**config.mk**
```make
export PLATFORM = ihp-sg13g2
export DESIGN_NAME = jk_q_monitor_flat
export DESIGN_NICKNAME = d
export VERILOG_FILES = /design/src/rtl/jk_q_monitor_if.sv /design/src/rtl/jk_q_monitor.sv /design/src/flat_wrapper.sv
export SDC_FILE = /design/constraint.sdc
export NUM_CORES = 1
export LEC_CHECK = 0
export BUFFER_PORTS_ARGS = -buffer_cell sg13g2_buf_2
export CORE_ASPECT_RATIO = 1.25
export CORE_UTILIZATION = 25
export CTS_CLUSTER_DIAMETER = 150
export DETAILED_ROUTE_END_ITERATION = 6
export GPL_TIMING_DRIVEN = 0
export HOLD_SLACK_MARGIN = 0.06
export PLACE_DENSITY = 0.5
export REMOVE_ABC_BUFFERS = 1
export SLEW_MARGIN = 5
export SYNTH_ARGS = -nofsm -noshare
export SYNTH_HDL_FRONTEND = slang
export SYNTH_SLANG_ARGS = --single-unit
```
**constraint.sdc**
```tcl
create_clock -name clk -period 2.1 [get_ports clk]
set_input_delay 0 -clock clk [delete_from_list [all_inputs] [get_ports clk]]
set_output_delay 0 -clock clk [all_outputs]
set_load 0.03 [all_outputs]
```
**src/rtl/jk_q_monitor_if.sv**
```systemverilog
// jk_q_monitor_if: JK output pair, clear and monitor results bundled for the monitor
// master: drives q/qb/clr, observes counters and flags
// slave : the monitor; samples q/qb/clr, drives counters and flags
interface jk_q_monitor_if #(parameter int CNT_W = 8);
    logic             q;
    logic             qb;
    logic             clr;
    logic [CNT_W-1:0] rise_cnt;
    logic [CNT_W-1:0] fall_cnt;
    logic [CNT_W-1:0] err_cnt;
    logic [3:0]       toggle_run;
    logic             osc_flag;
    logic             comp_err;
    logic             q_level;
    modport master(output q, qb, clr,
                   input rise_cnt, fall_cnt, err_cnt, toggle_run, osc_flag, comp_err, q_level);
    modport slave(input q, qb, clr,
                  output rise_cnt, fall_cnt, err_cnt, toggle_run, osc_flag, comp_err, q_level);
endinterface

```
**src/rtl/jk_q_monitor.sv**
```systemverilog
// jk_q_monitor: tracks a JK flip-flop's q/qb pair, counting edges, complement faults and toggle runs
// clk/rst : clock and synchronous active-high reset
// bus     : slave side of jk_q_monitor_if (q, qb, clr in; counters and flags out, all registered)
module jk_q_monitor #(
    parameter int CNT_W   = 8,
    parameter int OSC_LEN = 4
) (
    input logic          clk,
    input logic          rst,
    jk_q_monitor_if.slave bus
);
    typedef enum logic [1:0] {INIT, LOW, HIGH, ERR} state_t;
    localparam logic [CNT_W-1:0] CMAX  = '1;
    localparam logic [3:0]       OSC_L = 4'(OSC_LEN);
    state_t           state, state_nx;
    logic [CNT_W-1:0] rise, fall, err, rise_nx, fall_nx, err_nx;
    logic [3:0]       run, run_raw, run_nx;
    logic             osc, osc_nx, cerr, lvl, lvl_nx;
    logic             valid, rise_e, fall_e, err_e;
    assign valid = bus.q ^ bus.qb;
    always_comb begin
        state_nx = state;
        rise_e   = 1'b0;
        fall_e   = 1'b0;
        err_e    = 1'b0;
        case (state)
            LOW: begin
                state_nx = !valid ? ERR : (bus.q ? HIGH : LOW);
                err_e    = !valid;
                rise_e   = valid && bus.q;
            end
            HIGH: begin
                state_nx = !valid ? ERR : (bus.q ? HIGH : LOW);
                err_e    = !valid;
                fall_e   = valid && !bus.q;
            end
            default: state_nx = !valid ? ERR : (bus.q ? HIGH : LOW);
        endcase
        // any non-edge cycle breaks the run; the run itself saturates at 15
        run_raw = (rise_e || fall_e) ? ((run == 4'hf) ? run : run + 4'd1) : 4'd0;
        run_nx  = bus.clr ? 4'd0 : run_raw;
        osc_nx  = !bus.clr && (osc || run_raw >= OSC_L);
        rise_nx = bus.clr ? '0 : (rise_e && rise != CMAX) ? rise + 1'b1 : rise;
        fall_nx = bus.clr ? '0 : (fall_e && fall != CMAX) ? fall + 1'b1 : fall;
        err_nx  = bus.clr ? '0 : (err_e && err != CMAX) ? err + 1'b1 : err;
        lvl_nx  = valid ? bus.q : lvl;
    end
    always_ff @(posedge clk) begin
        if (rst) begin
            state <= INIT;
            rise  <= '0;
            fall  <= '0;
            err   <= '0;
            run   <= 4'd0;
            osc   <= 1'b0;
            cerr  <= 1'b0;
            lvl   <= 1'b0;
        end else begin
            state <= state_nx;
            rise  <= rise_nx;
            fall  <= fall_nx;
            err   <= err_nx;
            run   <= run_nx;
            osc   <= osc_nx;
            cerr  <= state_nx == ERR;
            lvl   <= lvl_nx;
        end
    end
    assign bus.rise_cnt   = rise;
    assign bus.fall_cnt   = fall;
    assign bus.err_cnt    = err;
    assign bus.toggle_run = run;
    assign bus.osc_flag   = osc;
    assign bus.comp_err   = cerr;
    assign bus.q_level    = lvl;
endmodule

```
**src/flat_wrapper.sv**
```systemverilog
// flat-port wrapper written by rule: the top's interface ports become plain ports
module jk_q_monitor_flat 
#(
    parameter int CNT_W   = 8,
    parameter int OSC_LEN = 4
)
  (clk, rst, bus_q, bus_qb, bus_clr, bus_rise_cnt, bus_fall_cnt, bus_err_cnt, bus_toggle_run, bus_osc_flag, bus_comp_err, bus_q_level);
  jk_q_monitor_if #(.CNT_W(CNT_W)) bus_i ();
  input logic clk;
  input logic rst;
  input wire logic [$bits(bus_i.q)-1:0] bus_q;
  input wire logic [$bits(bus_i.qb)-1:0] bus_qb;
  input wire logic [$bits(bus_i.clr)-1:0] bus_clr;
  output wire logic [$bits(bus_i.rise_cnt)-1:0] bus_rise_cnt;
  output wire logic [$bits(bus_i.fall_cnt)-1:0] bus_fall_cnt;
  output wire logic [$bits(bus_i.err_cnt)-1:0] bus_err_cnt;
  output wire logic [$bits(bus_i.toggle_run)-1:0] bus_toggle_run;
  output wire logic [$bits(bus_i.osc_flag)-1:0] bus_osc_flag;
  output wire logic [$bits(bus_i.comp_err)-1:0] bus_comp_err;
  output wire logic [$bits(bus_i.q_level)-1:0] bus_q_level;
  assign bus_i.q = bus_q;
  assign bus_i.qb = bus_qb;
  assign bus_i.clr = bus_clr;
  assign bus_rise_cnt = bus_i.rise_cnt;
  assign bus_fall_cnt = bus_i.fall_cnt;
  assign bus_err_cnt = bus_i.err_cnt;
  assign bus_toggle_run = bus_i.toggle_run;
  assign bus_osc_flag = bus_i.osc_flag;
  assign bus_comp_err = bus_i.comp_err;
  assign bus_q_level = bus_i.q_level;
  jk_q_monitor #(.CNT_W(CNT_W), .OSC_LEN(OSC_LEN)) u_core (.clk(clk), .rst(rst), .bus(bus_i));
endmodule
```
After elaboration in Yosys (flattened, before gate mapping) --
Index checks and enable logic that the tools add are counted.
Operators by class: add/sub/neg operators 4, $lt $le $gt $ge 1, equal/unequal tests 7, muxes and demuxes 7, bitwise gates (word level) 1, reduce and logical (&&, ||, !) cells 13
Operators with widths (number):
- $add 8x1->8 const B | 3
- $ne 8x8->1 const B | 3
- $mux 4 | 2
- $logic_and 1x1->1 | 6
- $add 4x1->4 const B | 1
- $eq 2x2->1 const B | 2
- $eq 4x4->1 const B | 1
- $ge 4x3->1 const B | 1
- $mux 2 | 2
- $reduce_or 2->1 | 2
- $logic_not 1->1 | 3
- $mux 1 | 3
- $eq 2x1->1 const B | 1
- $logic_or 1x1->1 | 2
- $xor 1x1->1 | 1
Word-level totals: register bits after elaboration 33, bits of input ports 5, output and inout bits 31, word-level logic and storage cells 41

Logic depth before layout (Yosys ltp) --
Gate-level depths: netlist (run 1).
depth in word-level cells 8, gate-level depth with buffers 5, mapped depth without buffers 4

Worst setup path after synthesis (run 1) --
OpenSTA, ideal clock, no wires.
kind reg-to-reg, start register u_core.rise[3], in the netlist u_core.bus.rise_cnt[3], end register u_core.rise[6], in the netlist u_core.bus.rise_cnt[6], setup time 0.138 ns, data arrival time 0.962 ns, required time 1.962 ns, setup slack 1.000 ns, cell stages (with the launch flop) 5, path buffers 0, period minus slack after synthesis 1.100 ns, path through dfrbpq_1 > nand4_1 > nor4_2 > nand3_1 > a221oi_1
On the way: word-level cells in the longest chain between the ends 2, elaborated cells between the ends (all ways) 3, those cells by class add/sub (1); eq/ne (1); reduce/logical (1)
Ends and longest elaborated chain:
- start: declaration | line jk_q_monitor.sv:16 | logic [CNT_W-1:0] rise, fall, err, rise_nx, fall_nx, err_nx;
- start signal: assignment | line jk_q_monitor.sv:60 | rise <= rise_nx;
- branches (longest 2 deep; another with $add 8x1->8)
Parallel ways; which one is timed is not known. A chain may end at the register's enable or synchronous reset.

Worst setup path after layout (run 1) --
start input rst, end register u_core.run[2], in the netlist u_core.bus.toggle_run[2]
On the way: word-level cells in the longest chain between the ends 1
Ends and longest elaborated chain:
- start: declaration | line flat_wrapper.sv:10 | input logic rst;
- $reduce_or 2->1 (no line)
- end signal: assignment | line jk_q_monitor.sv:63 | run <= run_nx;
- end: declaration | line jk_q_monitor.sv:17 | logic [3:0] run, run_raw, run_nx;
No other way between the ends.

==> flow_summary.json, run 1 <==
{
  "final_cells": 273,
  "dpl.hpwl_um": 4270,
  "grt_pass1_vias": 1446,
  "maxCapViolations": 0,
  "die_area_um2": 21000,
  "io_buffers": 35,
  "antenna_found_initial": 0,
  "routedWlPerCell_um": 20.7,
  "fin_area_um2": 3820,
  "p_leak_nw": 506,
  "max_stage_delay_ns": 0.36,
  "fill_cells": 813,
  "track_usage_pct": 4.03,
  "rows": 32,
  "synth_common_cells": "33 x dfrbpq_1, 18 x a21oi_1, 17 x nor3_1",
  "synth_area_leaders": "dfrbpq_1 54%, a21oi_1 5.4%, nor3_1 5.1%",
  "die_h_um": 158,
  "tightestPinTransition_ns": 0.318,
  "grt_pass1_wl_um": 8980,
  "slew_headroom_pct": 87.3,
  "synth_warnings": 1,
  "period_minus_slack_ns": 1.15,
  "fmax_ghz": 0.866,
  "cp.arrival_ns": 1.25,
  "drv_slew": 0,
  "core_um2": 11800,
  "slowest_stage": "dlygate4sd3_1",
  "n_antenna_cell": 0,
  "hold_violations": 0,
  "dpl_worst_slack_ns": 0.956,
  "clk_pin_slew_worst_paths_ns": 0.04,
  "critical_path_class": "input port to flop",
  "drt-total-wl_um": 5660,
  "yosysUniqueCellTypes": 24,
  "drv_fanout": 0,
  "grt_max_degree": 9,
  "hold_class": "flop to flop",
  "ir_drop_uv": 2010,
  "synth_flop_cell": "dfrbpq_1",
  "startpoint_type": "input port",
  "cts_max_level": 3,
  "crit_buf_inv": 3,
  "cp.required_ns": 2.19,
  "rsz0062_at_grt": "false",
  "post_cts.repair.setup_buffers": 0,
  "cp_cell_sequence": "dlygate4sd3_1 -> buf_2 -> nor2_1 -> buf_1 -> o21ai_1 -> nor3_1",
  "drc": 0,
  "cts_sinks": 33,
  "status": "finished clean",
  "cts_inserted_buffers": 9,
  "grt-ovfl-total": 0,
  "synth_top_area_share_pct": 53.7,
  "cts_tree": "done",
  "multi_input_area_um2": 1300,
  "ys_seq_elements": 33,
  "cts_root_buf": "buf_4",
  "gp_congestion": 0.481,
  "tns_ns": 0,
  "avgSynthCellArea_um2": 16.4,
  "syn2layout_area_growth_pct": 27.1,
  "ios": 36,
  "first_pass_iters": 4,
  "start_util_pct": 25.5,
  "post-synth-top-area-cell": "dfrbpq_1",
  "dp_cells": 252,
  "setup.worst_path.end_class": "flop",
  "vias_per_cell": 5.22,
  "die_w_um": 133,
  "synth.most_common_cell": "dfrbpq_1",
  "crit_family": "buffers and inverters",
  "ys_seq_area_share_pct": 53.7,
  "nets": 273,
  "drt_iter0_markers": 55,
  "n_tap_cell": 0,
  "syn_inst": 183,
  "clock_latency_ns": 0.22,
  "period_share_pct": 55.0,
  "path_max_fanout": 8,
  "placed_area_um2": 3570,
  "cts.path.max_buffers": 2,
  "finClkSkew_ns": 0.00400,
  "vias": 1426,
  "drive_above_1_share_pct": 17.2,
  "setup_ws_ns": 0.946,
  "powerDensity_nw_per_um2": 325,
  "syn_area_um2": 3010,
  "seq_area_um2": 1620,
  "ant_nets": 0,
  "finalSetupViolCount": 0
}
[per-layer routing]
metal	GRT usage, %	routed length, um
Metal4	0	14
Metal5	0	0
Metal3	5.98	2420
Metal2	10.8	3220
[cells by family after synthesis]
logic type             share of synthesized area, %
flip-flops                                     53.7
AO/OA/AOI/OAI                                  9.71
XOR/XNOR                                      0.965
AND/OR/NAND/NOR                                31.8
multiplexers                                  0.603
buffers and inverters                          2.96
other                                         0.241
[what timing repair did]
item / 4_1_cts / 5_1_grt
endpoints found under the hold margin: 7 / 0
resized for setup: 0 / 0
hold buffers: 5 / 0
[placed cells by master (no fill, tap or decap), types with 2 or more instances in the layout]
cell type      Yosys  routed
nor2_1            15      15
dfrbpq_1          33      33
nor2b_1            9       9
or2_1              3       3
and3_1             5       5
nor3_1            17      17
a21oi_1           18      18
a221oi_1           2       2
nor3_2             2       2
tiehi              1      33
dlygate4sd3_1      0       5
nand2b_1           3       3
and4_1             7       7
o21ai_1           11      11
nand2_1           13      13
nand4_1            8       8
nand3_1           10      10
and2_1             6       6
buf_4              0       9
buf_1              4       6
buf_2              0      35
inv_1             11      18
[metrics by stage]
step	total power, mW	util [%]	hold WS (ns)
2_1_floorplan	0.897	-	0.0527
3_3_place_gp	0.912	29.9	0.164
3_5_place_dp	0.914	30.3	0.173
4_1_cts	1.26	32.4	0.288
5_1_grt	1.30	32.4	0.289
6_report	1.24	32.4	0.283
[worst paths after layout]
| kind | startpoint | cells after the start | slack, ns | end |
|---|---|---|---|---|
| max | rst | 6 | 0.95 | u_core.bus.toggle_run[2] |
| min | u_core.bus.osc_flag | 2 | 0.28 | u_core.bus.osc_flag |
| max reg2reg | u_core.bus.rise_cnt[2] | 4 | 0.95 | u_core.bus.rise_cnt[6] |
| min reg2reg | u_core.bus.osc_flag | 2 | 0.28 | u_core.bus.osc_flag |
[area by class of cell]
cell class / count / area share [%]
timing repair buffer: 46 / 11.6
multi-input combinational: 134 / 33.9
clock buffer: 9 / 3.42
inverter: 11 / 1.57
clock inverter: 7 / 0.997
sequential: 33 / 42.3
tie: 33 / 6.26
[registers in the layout (all words and copies together) (netlist names)]
signal                 cells
u_core.bus.q_level         1
u_core.bus.err_cnt         8
u_core.bus.toggle_run      4
u_core.state               2
u_core.bus.fall_cnt        8
u_core.bus.comp_err        1
u_core.bus.osc_flag        1
u_core.bus.rise_cnt        8
[worst reg2reg max path, delay by kind of cell (launching register included)]
family / cells / stage delay, ns
AOI/OAI and AO/OA: 1 / 0.15
DFF: 1 / 0.24
and+or+nand+nor: 3 / 0.62
[where the power goes]
group,switching (mW),internal [mW]
logic,0.0316,0.0177
clock network,0.166,0.167
registers,0.00447,0.856
(Power assumes the default switching activity.)
==> run 2, diff against run 1 <==
Settings changed: ABC_AREA set to 1, PLACE_DENSITY 0.5 to 0.52.
Clock period 2.1 ns to 1 ns, I/O delays scaled along.
==> run 2 against run 1 <==
  * The run now ends with setup timing unresolved
  * Total power rose by 110%
  * First-iteration DRC count down 1.8%
  * Clock skew is essentially flat
  * Synthesized area up 2.0%
  * Highest routed layer unchanged
  * Final area increased by 11%
  * Largest cell class unchanged
  * Hold slack worse by 0.21 ns
  * Cell count increased by 18%
  * Wire length grew 11%
  * Via count increased by 5.1%
  * Register-to-register slack worse by 0.96 ns
==> flow_summary.json, run 2 <==
{
  "startpoint_type": "flop",
  "die_w_um": 134,
  "core_um2": 11900,
  "grt_pass1_vias": 1485,
  "slowest_stage": "dfrbpq_2",
  "vias_per_cell": 4.67,
  "cts_tree": "done",
  "cts_root_buf": "buf_4",
  "grt-ovfl-total": 0,
  "syn_area_um2": 3070,
  "combPwrFrac_pct": 4.9,
  "gp_congestion": 0.528,
  "drv_slew": 0,
  "placed_area_um2": 3640,
  "swShare_pct": 16.6,
  "synth_warnings": 1,
  "path_max_fanout": 8,
  "max_stage_delay_ns": 0.19,
  "fin_area_um2": 4250,
  "clock_power_share_pct": 26.6,
  "rsz0062_at_grt": "true",
  "ant_nets": 0,
  "cp.arrival_ns": 1.11,
  "grt_max_degree": 9,
  "drc": 0,
  "layout_commonest_cell": "buf_1",
  "cp.required_ns": 1.10,
  "drv_fanout": 0,
  "fin_util_pct": 35.7,
  "synth_flop_cell": "dfrbpq_1",
  "critical_path_class": "flop to flop",
  "routedWlPerCell_um": 19.6,
  "nets": 321,
  "n_antenna_cell": 0,
  "first_pass_iters": 4,
  "cts_max_level": 3,
  "ios": 36,
  "dpl.hpwl_um": 4210,
  "p_seq_share_pct": 68.4,
  "yosysUniqueCellTypes": 25,
  "finalSetupViolCount": 3,
  "tightestPinTransition_ns": 0.389,
  "finClkSkew_ns": 0.00431,
  "drt_iter0_markers": 54,
  "hold_class": "input port to flop",
  "cts_inserted_buffers": 9,
  "period_share_pct": 101,
  "crit_buf_inv": 1,
  "violations": "setup timing",
  "hold_violations": 0,
  "power.switching_mw": 0.438,
  "fmax_ghz": 0.990,
  "holdWs_ns": 0.0735,
  "status": "complete, but fails checks",
  "period_minus_slack_ns": 1.01,
  "drive_above_1_share_pct": 30.2,
  "syn_inst": 193,
  "post-synth-top-area-cell": "dfrbpq_1",
  "die_area_um2": 21300,
  "drt-total-wl_um": 6290,
  "synth_area_leaders": "dfrbpq_1 53%, a21oi_1 6.8%, nand2_1 5.4%",
  "antenna_found_initial": 0,
  "synth.most_common_cell": "dfrbpq_1",
  "synth_common_cells": "33 x dfrbpq_1, 23 x a21oi_1, 23 x inv_1, 23 x nand2_1, 18 x nor2_1",
  "cts_sinks": 33,
  "fill_cells": 815,
  "slew_headroom_pct": 84.5,
  "powerDensity_nw_per_um2": 620,
  "crit_family": "simple AND/OR/NAND/NOR gates",
  "n_tap_cell": 0,
  "clock_latency_ns": 0.23,
  "cp_cell_sequence": "nand3_1 -> nor3_2 -> nand4_1 -> buf_2 -> nand2_2 -> nand2_1 -> a21oi_1",
  "start_util_pct": 25.8,
  "ys_seq_elements": 33,
  "clk_pin_slew_worst_paths_ns": 0.04,
  "vias": 1499,
  "setup_ws_ns": -0.00979,
  "ys_seq_area_share_pct": 52.7,
  "power.internal_mw": 2.20,
  "p_leak_nw": 487,
  "ir_drop_uv": 4220,
  "io_buffers": 35,
  "rows": 32,
  "layout_common_cells": "40 x buf_1, 38 x buf_2, 33 x tiehi",
  "maxCapViolations": 0,
  "avgSynthCellArea_um2": 15.9,
  "cts.path.max_buffers": 2,
  "seq_area_um2": 1640,
  "track_usage_pct": 4.14,
  "grt_pass1_wl_um": 9480,
  "die_h_um": 159,
  "setup.worst_path.end_class": "flop",
  "syn2layout_area_growth_pct": 38.5,
  "dpl_worst_slack_ns": -0.233,
  "synth_top_area_share_pct": 52.7,
  "multi_input_area_um2": 1340,
  "tns_ns": -0.0197
}
==> run 2: cell types whose count changed after synthesis, sizes merged, moves of 8 or more <==
cell / previous run / this run
xnor2: 1 / 9
inv: 11 / 25
a21oi: 18 / 26
nor3: 19 / 10
nand2: 13 / 28
==> run 2: stage by stage <==
step           instances  power, mW
6_report             321       2.64
5_1_grt              321       2.75
4_1_cts              307       2.66
3_5_place_dp         263       1.93
3_3_place_gp         257       1.92
2_1_floorplan        222       1.89
==> run 2: kinds of logic (layout without fill, tap and decap cells) <==
group	count (synthesis)	after routing	synth area share [%]
other cells	1	33	0.237
compound gates	32	32	10.2
buf+inv	28	124	5.32
flops	33	33	52.7
simple gates	87	87	25.9
xor+xnor	12	12	5.68
==> run 2: power by group through the flow <==
stage / registers [mW] / logic [mW] / clock network [mW]
after detailed placement: 1.82 / 0.105 / 0
after global routing: 1.80 / 0.148 / 0.802
final: 1.80 / 0.130 / 0.702
after CTS: 1.80 / 0.120 / 0.742
after floorplan: 1.83 / 0.0577 / 0
after global placement: 1.82 / 0.0972 / 0
==> run 2: worst min-delay path, delay by kind of cell <==
family                 cells  cell delay (ns)
AND/OR/NAND/NOR            3             0.21
buffers and inverters      1             0.06
==> run 2: final timing paths <==
path / from / to / slack [ns] / depth (start not counted)
max: u_core.bus.err_cnt[2] / u_core.bus.err_cnt[5] / -0.01 / 7
max reg2reg: u_core.bus.err_cnt[2] / u_core.bus.err_cnt[5] / -0.01 / 7
min: bus_qb / u_core.bus.comp_err / 0.07 / 4
min reg2reg: u_core.bus.err_cnt[4] / u_core.bus.err_cnt[4] / 0.31 / 2
==> run 2: area by class of cell <==
class                           instances  area share, %
Timing Repair Buffer                   83           16.8
Clock inverter                          7          0.897
Sequential cell                        33           38.6
Clock buffer                            9           3.07
Tie cell                               33           5.64
Multi-Input combinational cell        131           31.4
Inverter                               25           3.59
==> run 2: metal layers <==
metal   part of all wire, %  vias up  track usage, %  wire length, um
Metal1                    -      871               -                -
Metal3                   43       19            6.80             2700
Metal5                    0        -               0                0
Metal2                   56      609            10.1             3530
Metal4                  1.0        0               0               63
==> run 2: what timing repair did <==
action / CTS / global route
resized for setup: 13 / 22
endpoints found under the setup margin: 23 / 26
setup buffers: 24 / 16
pin swaps: 8 / 14
hold endpoints to repair: 4 / 0
hold buffers: 4 / 0
